--- config.mk ---
export PLATFORM = asap7
export DESIGN_NAME = rr_mux_arbiter
export DESIGN_NICKNAME = d
export VERILOG_FILES = /design/src/rtl/arb_pkg.sv /design/src/rtl/rr_mux_arbiter_mux_reg.sv /design/src/rtl/rr_mux_arbiter.sv
export SDC_FILE = /design/constraint.sdc
export NUM_CORES = 1
export LEC_CHECK = 0
export BUFFER_PORTS_ARGS = -buffer_cell BUFx4_ASAP7_75t_R
export CORE_ASPECT_RATIO = 0.9
export CORE_UTILIZATION = 45
export CORNER = WC
export CTS_CLUSTER_DIAMETER = 20
export CTS_CLUSTER_SIZE = 25
export DETAILED_ROUTE_END_ITERATION = 16
export PLACE_DENSITY_LB_ADDON = 0.3
export SLEW_MARGIN = 20
export SYNTH_ARGS = -nofsm -noshare
export SYNTH_HDL_FRONTEND = slang
export SYNTH_SLANG_ARGS = --single-unit
--- constraint.sdc ---
# times in ps, capacitances in fF
create_clock -name clk -period 300 [get_ports clk]
set_clock_uncertainty 15 [all_clocks]
set_input_delay 30 -clock clk [delete_from_list [all_inputs] [get_ports clk]]
set_output_delay 30 -clock clk [all_outputs]
set_load 2 [all_outputs]
--- src/rtl/arb_pkg.sv ---
// ---------------------------------------------------------------------------
// arb_pkg
// Shared definitions for the rr_mux_arbiter block.
//   state_e          : arbiter FSM state encoding. The two OWN codes are
//                      one-hot, so each grant is a single state register bit.
//   burst_cnt_width(): width of the per-tenure transfer counter,
//                      clog2(MAX_BURST) with a floor of one bit.
// ---------------------------------------------------------------------------
package arb_pkg;

  typedef enum logic [1:0] {
    ST_IDLE = 2'b00,
    ST_OWN0 = 2'b01,
    ST_OWN1 = 2'b10
  } state_e;

  // The counter only has to reach MAX_BURST-1. MAX_BURST of 1 or 2 still
  // needs one physical bit.
  function automatic int burst_cnt_width(input int max_burst);
    return (max_burst <= 2) ? 1 : $clog2(max_burst);
  endfunction

endpackage : arb_pkg

--- src/rtl/rr_mux_arbiter_mux_reg.sv ---
// ---------------------------------------------------------------------------
// mux_reg
// WIDTH-bit 2:1 mux feeding a load-enabled output register, plus a valid
// flag that marks the cycle after each load.
//   clk         : system clock, rising edge
//   reset_n     : asynchronous, active-low reset
//   sel_i       : 0 selects in0_i, 1 selects in1_i
//   load_i      : capture the selected input on this edge
//   in0_i/in1_i : data inputs
//   out_o       : registered selected data (holds when not loaded)
//   out_valid_o : high for exactly the cycles following a load
// ---------------------------------------------------------------------------
module mux_reg #(
  parameter int WIDTH = 8
) (
  input  logic             clk,
  input  logic             reset_n,
  input  logic             sel_i,
  input  logic             load_i,
  input  logic [WIDTH-1:0] in0_i,
  input  logic [WIDTH-1:0] in1_i,
  output logic [WIDTH-1:0] out_o,
  output logic             out_valid_o
);

  logic [WIDTH-1:0] out_q, out_d;
  logic             valid_q;

  assign out_d = sel_i ? in1_i : in0_i;

  // NOTE: sequential state uses non-blocking (<=) so every flop samples the
  // pre-edge values; blocking here would create order-dependent simulation.
  always_ff @(posedge clk or negedge reset_n) begin
    if (!reset_n) begin
      out_q   <= '0;
      valid_q <= 1'b0;
    end else begin
      valid_q <= load_i;
      if (load_i) begin
        out_q <= out_d;
      end
    end
  end

  assign out_o       = out_q;
  assign out_valid_o = valid_q;

endmodule : mux_reg

--- src/rtl/rr_mux_arbiter.sv ---
// ---------------------------------------------------------------------------
// rr_mux_arbiter
// Round-robin arbiter that shares one registered 2:1 mux between two
// requesters. An owner keeps the datapath while it requests. When the other
// side is also waiting, a tenure is capped at MAX_BURST transfers.
//   clk       : system clock, rising edge
//   reset_n   : asynchronous, active-low reset
//   req0/in0  : requester 0 request and data
//   req1/in1  : requester 1 request and data
//   gnt0/gnt1 : registered ownership grants
//   sel       : registered mux select (equals gnt1)
//   out       : registered data captured on each transfer
//   out_valid : out was captured by the previous cycle's transfer
// A transfer is a cycle in which the current owner holds its req high.
// ---------------------------------------------------------------------------
module rr_mux_arbiter
  import arb_pkg::*;
#(
  parameter int WIDTH     = 8,
  parameter int MAX_BURST = 4
) (
  input  logic             clk,
  input  logic             reset_n,
  input  logic             req0,
  input  logic [WIDTH-1:0] in0,
  input  logic             req1,
  input  logic [WIDTH-1:0] in1,
  output logic             gnt0,
  output logic             gnt1,
  output logic             sel,
  output logic [WIDTH-1:0] out,
  output logic             out_valid
);

  localparam int             CNT_W    = burst_cnt_width(MAX_BURST);
  localparam logic [CNT_W-1:0] CNT_LAST = CNT_W'(MAX_BURST - 1);

  state_e           state_q, state_d;
  logic [CNT_W-1:0] burst_cnt_q, burst_cnt_d;
  // prio_q names the requester that wins a tie out of IDLE.
  logic             prio_q, prio_d;

  logic   own_req;     // current owner's request
  logic   oth_req;     // the non-owner's request
  logic   oth_id;      // index of the non-owner
  state_e oth_state;   // OWN state of the non-owner
  logic   xfer;

  // These values only matter in the OWN states. In IDLE they are don't-care
  // because xfer is forced low.
  always_comb begin
    own_req   = (state_q == ST_OWN1) ? req1 : req0;
    oth_req   = (state_q == ST_OWN1) ? req0 : req1;
    oth_id    = (state_q == ST_OWN1) ? 1'b0 : 1'b1;
    oth_state = (state_q == ST_OWN1) ? ST_OWN0 : ST_OWN1;
  end

  assign xfer = (state_q != ST_IDLE) && own_req;

  // -------------------------------------------------------------------------
  // Next-state logic
  // -------------------------------------------------------------------------
  // NOTE: every always_comb output is given a default before the case so no
  // path leaves it unassigned; an unassigned path would infer a latch.
  always_comb begin
    state_d     = state_q;
    burst_cnt_d = burst_cnt_q;
    prio_d      = prio_q;

    unique case (state_q)
      ST_IDLE: begin
        burst_cnt_d = '0;
        if (req0 && req1) begin
          state_d = prio_q ? ST_OWN1 : ST_OWN0;
        end else if (req0) begin
          state_d = ST_OWN0;
        end else if (req1) begin
          state_d = ST_OWN1;
        end
      end

      ST_OWN0, ST_OWN1: begin
        if (own_req) begin
          if (burst_cnt_q == CNT_LAST) begin
            // The burst cap is reached. Hand over with no bubble if the other
            // side waits. Otherwise wrap and keep the uncontested tenure.
            burst_cnt_d = '0;
            if (oth_req) begin
              state_d = oth_state;
              prio_d  = oth_id;
            end
          end else begin
            burst_cnt_d = burst_cnt_q + CNT_W'(1);
          end
        end else begin
          // The owner dropped its request. The other side always gets
          // priority next, even if that side only requests later from IDLE.
          burst_cnt_d = '0;
          prio_d      = oth_id;
          state_d     = oth_req ? oth_state : ST_IDLE;
        end
      end

      default: begin
        state_d     = ST_IDLE;
        burst_cnt_d = '0;
      end
    endcase
  end

  always_ff @(posedge clk or negedge reset_n) begin
    if (!reset_n) begin
      state_q     <= ST_IDLE;
      burst_cnt_q <= '0;
      prio_q      <= 1'b0;
    end else begin
      state_q     <= state_d;
      burst_cnt_q <= burst_cnt_d;
      prio_q      <= prio_d;
    end
  end

  // The OWN codes are one-hot, so each grant is a state flop and needs no
  // decode logic.
  assign gnt0 = state_q[0];
  assign gnt1 = state_q[1];
  assign sel  = gnt1;

  // -------------------------------------------------------------------------
  // Datapath
  // -------------------------------------------------------------------------
  mux_reg #(
    .WIDTH(WIDTH)
  ) u_mux_reg (
    .clk         (clk),
    .reset_n     (reset_n),
    .sel_i       (sel),
    .load_i      (xfer),
    .in0_i       (in0),
    .in1_i       (in1),
    .out_o       (out),
    .out_valid_o (out_valid)
  );

endmodule : rr_mux_arbiter
* Word-level counts from Yosys, hierarchy flattened
Cells that the tools add are included.
Storage, ports and cells: bits in registers 14, output and inout bits 12
Cells by class: equality and inequality tests 8, multiplexer cells 20, add/subtract/negate cells 1, reductions and logical operators 7
Operators by type and width (count):
- 2-bit 2-to-1 mux | 12
- 8-bit 2-to-1 mux | 1
- 1-bit 2-to-1 mux | 6
- 3-bit inequality test (second input constant) | 2
- 3-bit AND reduction | 2
- 2-bit == test (second input constant) | 2
- 2-bit by 1-bit inequality test with 1-bit output (second input constant) | 2
- 4-bit inequality test (second input constant) | 1
- 2-bit one-hot mux with 2 select lines | 1
- 2-bit by 1-bit adder with 2-bit output (second input constant) | 1
- 2-bit by 1-bit == test with 1-bit output (second input constant) | 1
- 1-bit logical AND | 2
- 2-bit logical NOT | 1
- 2-bit nonzero test | 1
- 2-bit OR reduction | 1

* Longest topological paths before layout
Gate-level depths: netlist of the first run.
depth in word-level cells 6, gate-level depth with buffers 5, mapped depth without buffers 3

* Modules after synthesis
Synthesis of the first run repeated with hierarchy kept, for this count alone.
Unflattened totals: cells, all modules 89, area total of the unflattened synthesis 12.189 µm²
By module, submodules not included:
- mux_reg | instances 1, cells an instance 54, area an instance 7.334 µm², sequential area each 3.412 µm²
- rr_mux_arbiter | instances 1, cells an instance 35, area an instance 4.855 µm², sequential area each 1.895 µm²

* Worst setup path after synthesis of the first run
Ideal clock, no wire load.
kind register to register, start point register state_q[0], end point register u_mux_reg.out_q[0] (netlist: u_mux_reg.out_o[0]), stages on the path, launching flop included 5, arrival time 265.8 ps, setup time 34.6 ps, slack -15.4 ps, cell sequence DFFASRHQNx1 -> BUFx6f -> AND2x2 -> AOI22x1 -> OA21x2
On the way: cells in the longest elaborated chain, start to end 3, elaborated cells on any way between the ends 4, classes of those cells 1 x eq/ne; 1 x mux; 2 x reduce/logical
Ends and longest elaborated chain:
- from (decl) | RTL line rr_mux_arbiter.sv:38 | state_e state_q, state_d;
- from (signal assigned) | RTL line rr_mux_arbiter.sv:117 | state_q <= state_d;
- 2-bit == test | RTL line rr_mux_arbiter.sv:52 | own_req = (state_q == ST_OWN1) ? req1 : req0;
- 1-bit 2-to-1 mux | RTL line rr_mux_arbiter.sv:52
- 1-bit logical AND (*) | RTL line rr_mux_arbiter.sv:58 | assign xfer = (state_q != ST_IDLE) && own_req;
- to (signal assigned) | RTL line rr_mux_arbiter_mux_reg.sv:40 | out_q <= out_d;
- to (decl) | RTL line rr_mux_arbiter_mux_reg.sv:26 | logic [WIDTH-1:0] out_q, out_d;
Every way passes the cells marked *; elsewhere a longest branch is shown, timed or not. A chain may end at the register's enable or synchronous reset.

* Worst setup path after layout of the first run
start point register state_q[0], end point register prio_q
On the way: cells in the longest elaborated chain, start to end 5, elaborated cells on any way between the ends 12, classes of those cells 4 x eq/ne; 6 x mux; 2 x reduce/logical
Ends and longest elaborated chain:
- 2-bit == test
- 1-bit 2-to-1 mux | RTL line rr_mux_arbiter.sv:54 | oth_id = (state_q == ST_OWN1) ? 1'b0 : 1'b1;
- 1-bit 2-to-1 mux | RTL line rr_mux_arbiter.sv:88 | if (oth_req) begin
- 1-bit 2-to-1 mux | RTL line rr_mux_arbiter.sv:84 | if (burst_cnt_q == CNT_LAST) begin
- 1-bit 2-to-1 mux | RTL line rr_mux_arbiter.sv:83 | if (own_req) begin
- to (signal assigned) | RTL line rr_mux_arbiter.sv:119 | prio_q <= prio_d;
- to (decl) | RTL line rr_mux_arbiter.sv:41 | logic prio_q, prio_d;
Parallel ways exist; a longest one is shown, timed or not. The select of a mux whose other input is x is not followed.

==> flow_metrics.env, run 1 <==
export IMPL_violations="negative setup slack"
export IMPL_initial_core_util_pct=47.1
export IMPL_status="complete, but fails checks"
export IMPL_die_area_um2=53.2
export IMPL_final_setup_viol_count=15
export IMPL_yosysWarnings=1
export IMPL_first_iter_violations=28
export IMPL_ctsHtreeMaxLevel=1
export IMPL_vias_per_cell=5.92
export IMPL_wirelength_m2_um=89
export IMPL_synthDistinctLibCells=23
export IMPL_crit_fanout=4
export IMPL_synth_ff_type="DFFASRHQNx1"
export IMPL_rsz0062_at_grt="yes"
export IMPL_netlist_instances=91
export IMPL_power_leakage_nw=208
export IMPL_grtUsageTotal_pct=7.33
export IMPL_path_clk_slew_ps=42
export IMPL_utilization_pct=72.6
export IMPL_grt_ovfl_total=0
export IMPL_first_global_vias=1122
export IMPL_worst_pin_slew_ps=94.2
export IMPL_antenna_cells=0
export IMPL_critPathRequiredTime_ps=322
export IMPL_setup_ws_ps=-30.6
export IMPL_pin_count=32
export IMPL_critPathKind="register to register"
export IMPL_wirelength_um=303
export IMPL_dr_wl_m3_um=159
export IMPL_rows=18
export IMPL_fin_crit_sh_pct=110
export IMPL_drc=0
export IMPL_cp_slowest_cell="DFFASRHQNx1"
export IMPL_synthTopCellsByArea="DFFASRHQNx1 42%, AO221x1 10%, OA21x2 8.9%"
export IMPL_place_congestion=0.491
export IMPL_slowest_delay_ps=123
export IMPL_fin_area_um2=19.4
export IMPL_core_area_um2=26.8
export IMPL_crit_chain="BUFx3 -> OR3x1 -> OAI21x1 -> AO221x1"
export IMPL_worstSetupEndpointType="register"
export IMPL_synth_common_cells="14 x DFFASRHQNx1, 14 x INVx1, 11 x OA21x2"
export IMPL_cp_start_kind="register"
export IMPL_die_h_um=7.02
export IMPL_clock_latency_ps=65
export IMPL_crit_arrival_ps=353
export IMPL_die_x_um=7.58
export IMPL_num_nets_final=172
export IMPL_cts_root_buf="BUFx2"
export IMPL_finalHoldViolations=0
export IMPL_synth_top_area_cell="DFFASRHQNx1"
export IMPL_placed_cell_area_um2=17.5
export IMPL_postSynthAreaPerCell_um2=0.138
export IMPL_grt_max_degree=16
export IMPL_post_dp_hpwl_um=207
export IMPL_final_max_slew_violation_count=0
export IMPL_vias=1107
export IMPL_firstDrtPassIters=4
export IMPL_syn_area_um2=12.6
export IMPL_cts_tree="done"
export IMPL_clk_path_buf_depth=2
export IMPL_yosys_area_top_type_share_pct=42.1
export IMPL_layout_drive_gt1_share_pct=51.7
export IMPL_slew_headroom_pct=70.6
export IMPL_finalCriticalPeriod_ps=331
export IMPL_grt_pass1_wl_um=489
export IMPL_peakVddDrop_mv=5.34
export IMPL_portBuffers=31
export IMPL_r2r_slack_ps=-31
export IMPL_routedWlPerCell_um=1.62
export IMPL_syn2layout_area_growth_pct=54.3
export IMPL_cts_buffers_inserted=3
export IMPL_synth_async_reset_ratio_pct=100
export IMPL_ant_nets=0
export IMPL_route_m4_wl_um=35
export IMPL_cts_sinks=14
export IMPL_fmax_mhz=3020
export IMPL_setup_tns_ps=-183
export IMPL_hold_path_class="input pin to asynchronous set/reset pin"
export IMPL_powerDensity_mw_per_mm2=9180
export IMPL_ys_ff_latch=14
export IMPL_max_cap_violations=0
export IMPL_seq_area_frac_synth_pct=42.1
worst max-delay path: cells and delay by family, from the launching register on:
kind,cells,cell delay (ps)
DFF,1,123
AOI/OAI and AO/OA,2,63
and+or+nand+nor,1,51
buffers and inverters,1,50
cell families (layout without fill, tap and decap cells):
| group | count (synthesis) | in the layout | synth area share (%) |
|---|---|---|---|
| compound gates | 38 | 39 | 35.0 |
| buf+inv | 23 | 69 | 11.6 |
| flops | 14 | 14 | 42.1 |
| simple gates | 14 | 14 | 9.72 |
| other cells | 1 | 14 | 0.347 |
| xor+xnor | 1 | 1 | 1.27 |
cell type report:
class | count | area, µm²
Sequential cell | 14 | 5.31
Tap cell | 36 | 1.05
Multi-Input combinational cell | 54 | 5.99
Fill cell | 139 | 7.33
Inverter | 15 | 0.700
Tie cell | 14 | 0.612
Timing Repair Buffer | 50 | 5.38
Clock buffer | 4 | 0.394
worst paths after layout:
| kind | end | cells after the start | from |
|---|---|---|---|
| worst max-delay path | prio_q | 4 | state_q[0] |
| worst min-delay path | u_mux_reg.out_o[2] | 3 | reset_n |
| worst max register to register | prio_q | 4 | state_q[0] |
| worst min register to register | state_q[1] | 3 | prio_q |
| max in group asynchronous | burst_cnt_q[1] | 3 | reset_n |
| min in group clk | state_q[1] | 3 | req1 |
metrics by stage:
step                worst slack [ps]  hold WS, ps  std cells  power [mW]
global route                   -35.5         1.54        187       0.184
detailed placement             -25.2         26.3        171       0.138
floorplan                      -8.66        -13.2        104       0.110
finish                         -30.6         2.94        187       0.178
CTS                            -30.9         4.58        185       0.176
global placement               -17.3         26.4        171       0.137
where the power goes:
part | switching, mW | total [mW] | leakage (nW) | internal, mW
combinational | 0.0364 | 0.0899 | 168 | 0.0533
clock | 0.0146 | 0.0313 | 6.13 | 0.0167
sequential | 0.00473 | 0.0572 | 34.6 | 0.0524
sequential cells by signal (all words and copies together), names as in the netlist:
name	cells
u_mux_reg.out_o	8
burst_cnt_q	2
state_q	2
prio_q	1
u_mux_reg.out_valid_o	1
metal layers:
metal  part of all wire (%)  track usage [%]
M2                       29             13.0
M3                       52             15.5
M4                       12             3.40
M5                      5.9             4.13
M6                        0                0
M7                        0                0
placed cells by master (no fill, tap or decap):
master | Yosys | final
OA21x2 | 11 | 11
OAI22x1 | 1 | 1
BUFx2 | 5 | 10
AO21x1 | 10 | 10
BUFx8 | 0 | 1
AOI22x1 | 1 | 2
INVx2 | 0 | 1
BUFx3 | 0 | 3
XOR2x2 | 1 | 1
AO22x1 | 1 | 1
AND2x2 | 9 | 8
AND2x4 | 0 | 1
INVx3 | 1 | 1
OAI21x1 | 2 | 2
AOI21x1 | 1 | 1
BUFx4 | 0 | 28
OA211x2 | 1 | 1
AO221x1 | 9 | 9
INVx1 | 14 | 13
DFFASRHQNx1 | 14 | 14
AND3x1 | 2 | 2
NAND2x1 | 1 | 1
OR3x1 | 1 | 1
NOR2x1 | 1 | 1
AOI221x1 | 1 | 1
BUFx6f | 2 | 12
TIEHIx1 | 1 | 14
what timing repair did:
item | in CTS | in global routing
setup buffers | 7 | 2
hold buffers | 3 | 0
pin swaps | 5 | 2
gates resized for setup | 20 | 3
cloned | 1 | 0
hold endpoints to repair | 15 | 0
setup endpoints to repair | 15 | 15
Power figures use the tool's default switching activity.
==> inputs of run 2 (changes only) <==
--- a/config.mk
+++ b/config.mk
@@ -7,7 +7,7 @@
 export LEC_CHECK = 0
 export BUFFER_PORTS_ARGS = -buffer_cell BUFx4_ASAP7_75t_R
 export CORE_ASPECT_RATIO = 0.9
-export CORE_UTILIZATION = 45
+export CORE_UTILIZATION = 46
 export CORNER = WC
 export CTS_CLUSTER_DIAMETER = 20
 export CTS_CLUSTER_SIZE = 25
==> run 2 against run 1 <==
Effect of this change:
- the run still ends with negative setup slack unresolved
- maximum frequency is 1.7% higher
- via count is 1.2% lower
- routed wire length is 5.0% lower
- critical path depth is 1 higher
- non-clock buffer count stayed put
- sequential share of layout area is 0.46 points higher
- combinational power is 0.9% lower
- global-route usage is 0.37 points lower
- worst hold slack better by 1.9 ps
- sequential power hardly changed
- flip-flop and latch count stayed put
- power is 6.1% lower
- highest routed layer unchanged
==> flow_metrics.env, run 2 (synthesis gave the netlist of run 1 again) <==
export IMPL_initial_core_util_pct=47.5
export IMPL_fin_crit_sh_pct=108
export IMPL_setup_tns_ps=-240
export IMPL_portBuffers=31
export IMPL_routedWlPerCell_um=1.55
export IMPL_syn2layout_area_growth_pct=51.7
export IMPL_place_congestion=0.554
export IMPL_cts_buffers_inserted=3
export IMPL_cp_start_kind="register"
export IMPL_ant_nets=0
export IMPL_rows=18
export IMPL_post_dp_hpwl_um=203
export IMPL_antenna_cells=0
export IMPL_largest_reg_flops=8
export IMPL_timing_rr_start="state_q[0]"
export IMPL_powerDensity_mw_per_mm2=8760
export IMPL_worst_pin_slew_ps=97.7
export IMPL_final_setup_viol_count=13
export IMPL_critPathKind="register to register"
export IMPL_first_global_vias=1057
export IMPL_setup_ws_ps=-25.2
export IMPL_violations="negative setup slack"
export IMPL_path_clk_slew_ps=38
export IMPL_wirelength_um=288
export IMPL_power_leakage_nw=202
export IMPL_grtUsageTotal_pct=6.96
export IMPL_cts_root_buf="BUFx2"
export IMPL_clk_path_buf_depth=2
export IMPL_firstDrtPassIters=4
export IMPL_holdPathStages=2
export IMPL_ctsHtreeMaxLevel=1
export IMPL_worstSetupEndpointType="register"
export IMPL_crit_arrival_ps=344
export IMPL_slew_headroom_pct=69.5
export IMPL_multi_input_area_um2=5.99
export IMPL_fin_area_um2=19.1
export IMPL_grt_pass1_wl_um=470
export IMPL_fmax_mhz=3080
export IMPL_dp_slack_ps=-23.9
export IMPL_power_mw=0.167
export IMPL_worstHoldStart="req0"
export IMPL_n_fill_cell=148
export IMPL_finalHoldViolations=0
export IMPL_die_area_um2=52.3
export IMPL_rr_endpoint="u_mux_reg.out_o[1]"
export IMPL_rsz0062_at_grt="yes"
export IMPL_mostFrequentLayoutCells="28 x BUFx4, 14 x DFFASRHQNx1, 14 x TIEHIx1, 12 x INVx1, 11 x OA21x2"
export IMPL_reg2regPathDepth=5
export IMPL_layout_commonest_cell="BUFx4"
export IMPL_peakVddDrop_mv=5.28
export IMPL_final_max_slew_violation_count=0
export IMPL_die_h_um=6.96
export IMPL_finalCriticalPeriod_ps=325
export IMPL_status="complete, but fails checks"
export IMPL_r2r_slack_ps=-25
export IMPL_first_iter_violations=43
export IMPL_vias_per_cell=5.88
export IMPL_critPathRequiredTime_ps=319
export IMPL_hold_path_class="input pin to register"
export IMPL_regArea_um2=5.31
export IMPL_grt_ovfl_total=0
export IMPL_crit_fanout=8
export IMPL_core_area_um2=26.5
export IMPL_die_x_um=7.52
export IMPL_vias=1094
export IMPL_cts_tree="done"
export IMPL_num_nets_final=172
export IMPL_grt_max_degree=16
export IMPL_pin_count=32
export IMPL_utilization_pct=72.1
export IMPL_placed_cell_area_um2=17.4
export IMPL_layout_drive_gt1_share_pct=52.0
export IMPL_cts_sinks=14
export IMPL_max_cap_violations=0
export IMPL_clock_latency_ps=61
export IMPL_drc=0
export IMPL_min_to="state_q[1]"
==> run 2: cell types whose count changed in the layout (fill, tap and decap cells not counted), sizes merged <==
cell	before	now
BUF	54	53
==> run 2: worst max-delay path, cell delays in order (launching register included) <==
cell and delay (ps):
DFFASRHQNx1 112, BUFx3 40, AND2x4 31, BUFx6f 29, AO221x1 37, OA21x2 33
==> run 2: power by group <==
group	switching (mW)	total [mW]	internal, mW
Clock	0.0131	0.0212	0.00805
Sequential	0.00470	0.0572	0.0524
Combinational	0.0363	0.0891	0.0526
Total	0.0541	0.167	0.113
==> run 2: per-layer routing <==
metal | wire [µm] | up-vias | track usage, %
M5 | 17 | 0 | 3.20
M1 | - | 421 | -
M2 | 85 | 560 | 14.6
M3 | 144 | 93 | 13.8
M7 | 0 | - | 0
M4 | 42 | 20 | 2.49
M6 | 0 | 0 | 0
==> run 2: worst max path at each step <==
| stage | start | endpoint | slack, ps |
|---|---|---|---|
| after floorplan | state_q[1] | u_mux_reg.out_o[0] | -9 |
| after global placement | state_q[0] | prio_q | -18 |
| after detailed placement | state_q[0] | prio_q | -24 |
| final | state_q[0] | u_mux_reg.out_o[1] | -25 |
| after global routing | state_q[0] | u_mux_reg.out_o[5] | -30 |
| after CTS | state_q[0] | u_mux_reg.out_o[1] | -20 |
==> run 2: layout make-up <==
class | count | area share, %
Timing Repair Buffer | 50 | 27.3
Inverter | 15 | 3.74
Sequential cell | 14 | 27.8
Clock buffer | 3 | 1.14
Multi-Input combinational cell | 54 | 31.4
Tie cell | 14 | 3.20
Tap cell | 36 | 5.49
==> run 2: what timing repair did <==
action | in CTS | in global routing
setup endpoints to repair | 13 | 17
cloned | 1 | 0
endpoints found under the hold margin | 14 | 0
hold buffers | 2 | 0
setup buffers | 8 | 0
resized for setup | 17 | 4
pin swaps | 10 | 4
==> run 2: stage by stage <==
step / instances / hold slack (ps)
6_report: 186 / 4.84
4_1_cts: 186 / 2.90
5_1_grt: 186 / 5.01
2_1_floorplan: 104 / -13.2
3_5_place_dp: 172 / 26.4
3_3_place_gp: 172 / 26.1
==> inputs of run 3 (changes only) <==
--- a/config.mk
+++ b/config.mk
@@ -7,7 +7,7 @@
 export LEC_CHECK = 0
 export BUFFER_PORTS_ARGS = -buffer_cell BUFx4_ASAP7_75t_R
 export CORE_ASPECT_RATIO = 0.9
-export CORE_UTILIZATION = 46
+export CORE_UTILIZATION = 50
 export CORNER = WC
 export CTS_CLUSTER_DIAMETER = 20
 export CTS_CLUSTER_SIZE = 25
@@ -16,4 +16,6 @@
 export SLEW_MARGIN = 20
 export SYNTH_ARGS = -nofsm -noshare
 export SYNTH_HDL_FRONTEND = slang
+export SYNTH_HIERARCHICAL = 1
+export SYNTH_MINIMUM_KEEP_SIZE = 0
 export SYNTH_SLANG_ARGS = --single-unit
==> constraint.sdc (replaced) <==
# times in ps, capacitances in fF
create_clock -name clk -period 370 [get_ports clk]
set_clock_uncertainty 15 [all_clocks]
set_input_delay 37 -clock clk [delete_from_list [all_inputs] [get_ports clk]]
set_output_delay 37 -clock clk [all_outputs]
set_load 2 [all_outputs]
==> run 3 against run 2 <==
Effect of this change:
- critical path depth is 2 lower
- die area is 8.0% lower
- largest power group unchanged
- clock power is 18% lower
- sequential power is 11% lower
- first-iteration DRC count is 21% lower
- critical endpoint is now gnt1
- critical path type is now register to output port
- highest routed layer unchanged
- flip-flop and latch count stayed put
- the run now ends clean
==> flow_metrics.env, run 3 <==
export IMPL_status="finished, final reports clean"
export IMPL_reg2regPathDepth=4
export IMPL_cp_slowest_cell="DFFASRHQNx1"
export IMPL_slowest_delay_ps=104
export IMPL_dp_slack_ps=37.5
export IMPL_postSynthAreaPerCell_um2=0.137
export IMPL_synth_ff_type="DFFASRHQNx1"
export IMPL_core_area_um2=23.5
export IMPL_first_global_vias=919
export IMPL_critPathKind="register to output port"
export IMPL_place_congestion=0.486
export IMPL_die_area_um2=48.2
export IMPL_setup_ws_ps=15.7
export IMPL_drc=0
export IMPL_clk_path_buf_depth=2
export IMPL_fin_crit_sh_pct=95.8
export IMPL_powerDensity_mw_per_mm2=7220
export IMPL_grt_ovfl_total=0
export IMPL_n_fill_cell=124
export IMPL_worstSetupEndpointType="output port"
export IMPL_routedWlPerCell_um=1.34
export IMPL_cts_buffers_inserted=3
export IMPL_vias_per_cell=5.41
export IMPL_final_max_slew_violation_count=0
export IMPL_num_nets_final=158
export IMPL_crit_chain="INVx2 -> BUFx3 -> BUFx4"
export IMPL_netlist_instances=89
export IMPL_largest_reg_flops=8
export IMPL_max_cap_violations=0
export IMPL_first_iter_violations=34
export IMPL_syn2layout_area_growth_pct=37.0
export IMPL_slew_headroom_pct=71.9
export IMPL_power_mw=0.120
export IMPL_grt_pass1_wl_um=368
export IMPL_cp_start_kind="register"
export IMPL_cts_root_buf="BUFx2"
export IMPL_timing_rr_start="state_q[0]"
export IMPL_finalHoldViolations=0
export IMPL_r2r_slack_ps=33
export IMPL_cts_tree="done"
export IMPL_wirelength_um=227
export IMPL_portBuffers=31
export IMPL_peakVddDrop_mv=4.11
export IMPL_layout_commonest_cell="BUFx4"
export IMPL_ctsHtreeMaxLevel=1
export IMPL_initial_core_util_pct=51.8
export IMPL_intPower_mw=0.0787
export IMPL_syn_area_um2=12.2
export IMPL_cts_sinks=14
export IMPL_post_dp_hpwl_um=185
export IMPL_grtUsageTotal_pct=6.14
export IMPL_final_setup_viol_count=0
export IMPL_synthTopCellsByArea="DFFASRHQNx1 44%, OA211x2 8.6%, INVx1 7.9%"
export IMPL_clkPwrFrac_pct=14.4
export IMPL_critPathRequiredTime_ps=318
export IMPL_yosysWarnings=33
export IMPL_utilization_pct=70.9
export IMPL_yosys_area_top_type_share_pct=43.5
export IMPL_dp_cells=164
export IMPL_ys_ff_latch=14
export IMPL_die_h_um=6.68
export IMPL_p_switching_mw=0.0416
export IMPL_rr_endpoint="u_mux_reg/out_o[6]"
export IMPL_synth_common_cells="22 x INVx1, 14 x DFFASRHQNx1, 10 x NAND2x1"
export IMPL_seq_area_frac_synth_pct=43.5
export IMPL_yosysMostFrequentCell="INVx1"
export IMPL_vias=919
export IMPL_synthDistinctLibCells=20
export IMPL_crit_fanout=19
export IMPL_synth_top_area_cell="DFFASRHQNx1"
export IMPL_grt_max_degree=20
export IMPL_clock_latency_ps=61
export IMPL_worst_pin_slew_ps=90.1
export IMPL_ant_nets=0
export IMPL_finalCriticalPeriod_ps=354
export IMPL_rsz0062_at_grt="no"
export IMPL_power_leakage_nw=158
export IMPL_firstDrtPassIters=2
export IMPL_path_clk_slew_ps=38
export IMPL_hold_path_class="input pin to asynchronous set/reset pin"
export IMPL_die_x_um=7.20
export IMPL_power_frac_seq_pct=42.1
export IMPL_synth_async_reset_ratio_pct=100
export IMPL_combPwrFrac_pct=43.5
export IMPL_fmax_mhz=2820
export IMPL_mostFrequentLayoutCells="31 x BUFx4, 20 x INVx1, 14 x DFFASRHQNx1, 14 x TIEHIx1, 10 x NAND2x1"
export IMPL_crit_arrival_ps=302
export IMPL_rows=17
export IMPL_sw_frac_of_total_pct=34.6
export IMPL_antenna_cells=0
export IMPL_layout_drive_gt1_share_pct=43.4
export IMPL_instances_no_fill=170
export IMPL_pin_count=32
[run 3: cell count changes after synthesis, moves of 4 or more]
cell,previous run,this run
NAND2x1,1,10
AO21x1,10,3
OA211x2,1,9
INVx1,14,22
OA21x2,11,3
AOI21x1,1,8
BUFx2,5,1
AO221x1,9,0
AND2x2,9,0
[run 3: critical path: cells and delay by family, from the launching register on]
kind / cells / cell delay (ps)
buf+inv: 3 / 136
flops: 1 / 104
[run 3: worst max path at each step]
| stage | from | cells past startpoint | slack [ps] | to |
|---|---|---|---|---|
| 3_5_place_dp | state_q[0] | 4 | 37 | u_mux_reg/out_o[3] |
| 3_3_place_gp | state_q[0] | 4 | 40 | u_mux_reg/out_o[3] |
| 2_1_floorplan | state_q[1] | 5 | -8 | u_mux_reg/out_o[5] |
| 4_1_cts | state_q[1] | 3 | 15 | gnt1 |
| 6_report | state_q[1] | 3 | 16 | gnt1 |
| 5_1_grt | state_q[1] | 3 | 7 | gnt1 |
[run 3: power by group through the flow]
stage	Combinational [mW]	Clock [mW]	Sequential, mW
after floorplan	0.0344	0	0.0509
after global placement	0.0519	0	0.0514
after detailed placement	0.0524	0	0.0516
after CTS	0.0530	0.0173	0.0507
after global routing	0.0548	0.0181	0.0512
final	0.0524	0.0173	0.0507
[run 3: cells by family after synthesis]
group                  Yosys count  synth area share, %
AND/OR/NAND/NOR                 15                 10.8
flip-flops                      14                 43.5
AO/OA/AOI/OAI                   29                 28.0
buffers and inverters           28                 15.7
other                            2                0.718
XOR/XNOR                         1                 1.32
[run 3: stage by stage]
step	TNS [ps]	hold WS, ps	cell area (µm²)
2_1_floorplan	-59.7	-6.25	12.8
3_3_place_gp	0	32.9	16.3
3_5_place_dp	0	32.9	16.3
4_1_cts	0	15.4	16.7
5_1_grt	0	13.3	16.7
6_report	0	13.5	16.7
[run 3: layout make-up]
class | count | area, µm² | share of cell area (%)
clock buffer | 3 | 0.219 | 1.31
inverter | 23 | 1.05 | 6.29
multi-input combinational | 45 | 4.90 | 29.3
sequential | 14 | 5.31 | 31.8
tap | 34 | 0.991 | 5.94
tie | 14 | 0.612 | 3.67
timing repair buffer | 37 | 3.62 | 21.7
[run 3: timing repair]
item / CTS / global route
setup buffers: 0 / 0
gates resized for setup: 0 / 0
hold buffers: 3 / 0
endpoints found under the hold margin: 15 / 0
[run 3: routing by layer]
metal	share of wire [%]	up-vias	track usage [%]	routed length, µm
M7	0	-	0	0
M6	0	0	0	0
M5	7.9	0	3.13	18
M4	10	26	3.00	23
M3	46	66	11.3	105
M2	35	462	13.0	79
M1	-	365	-	-
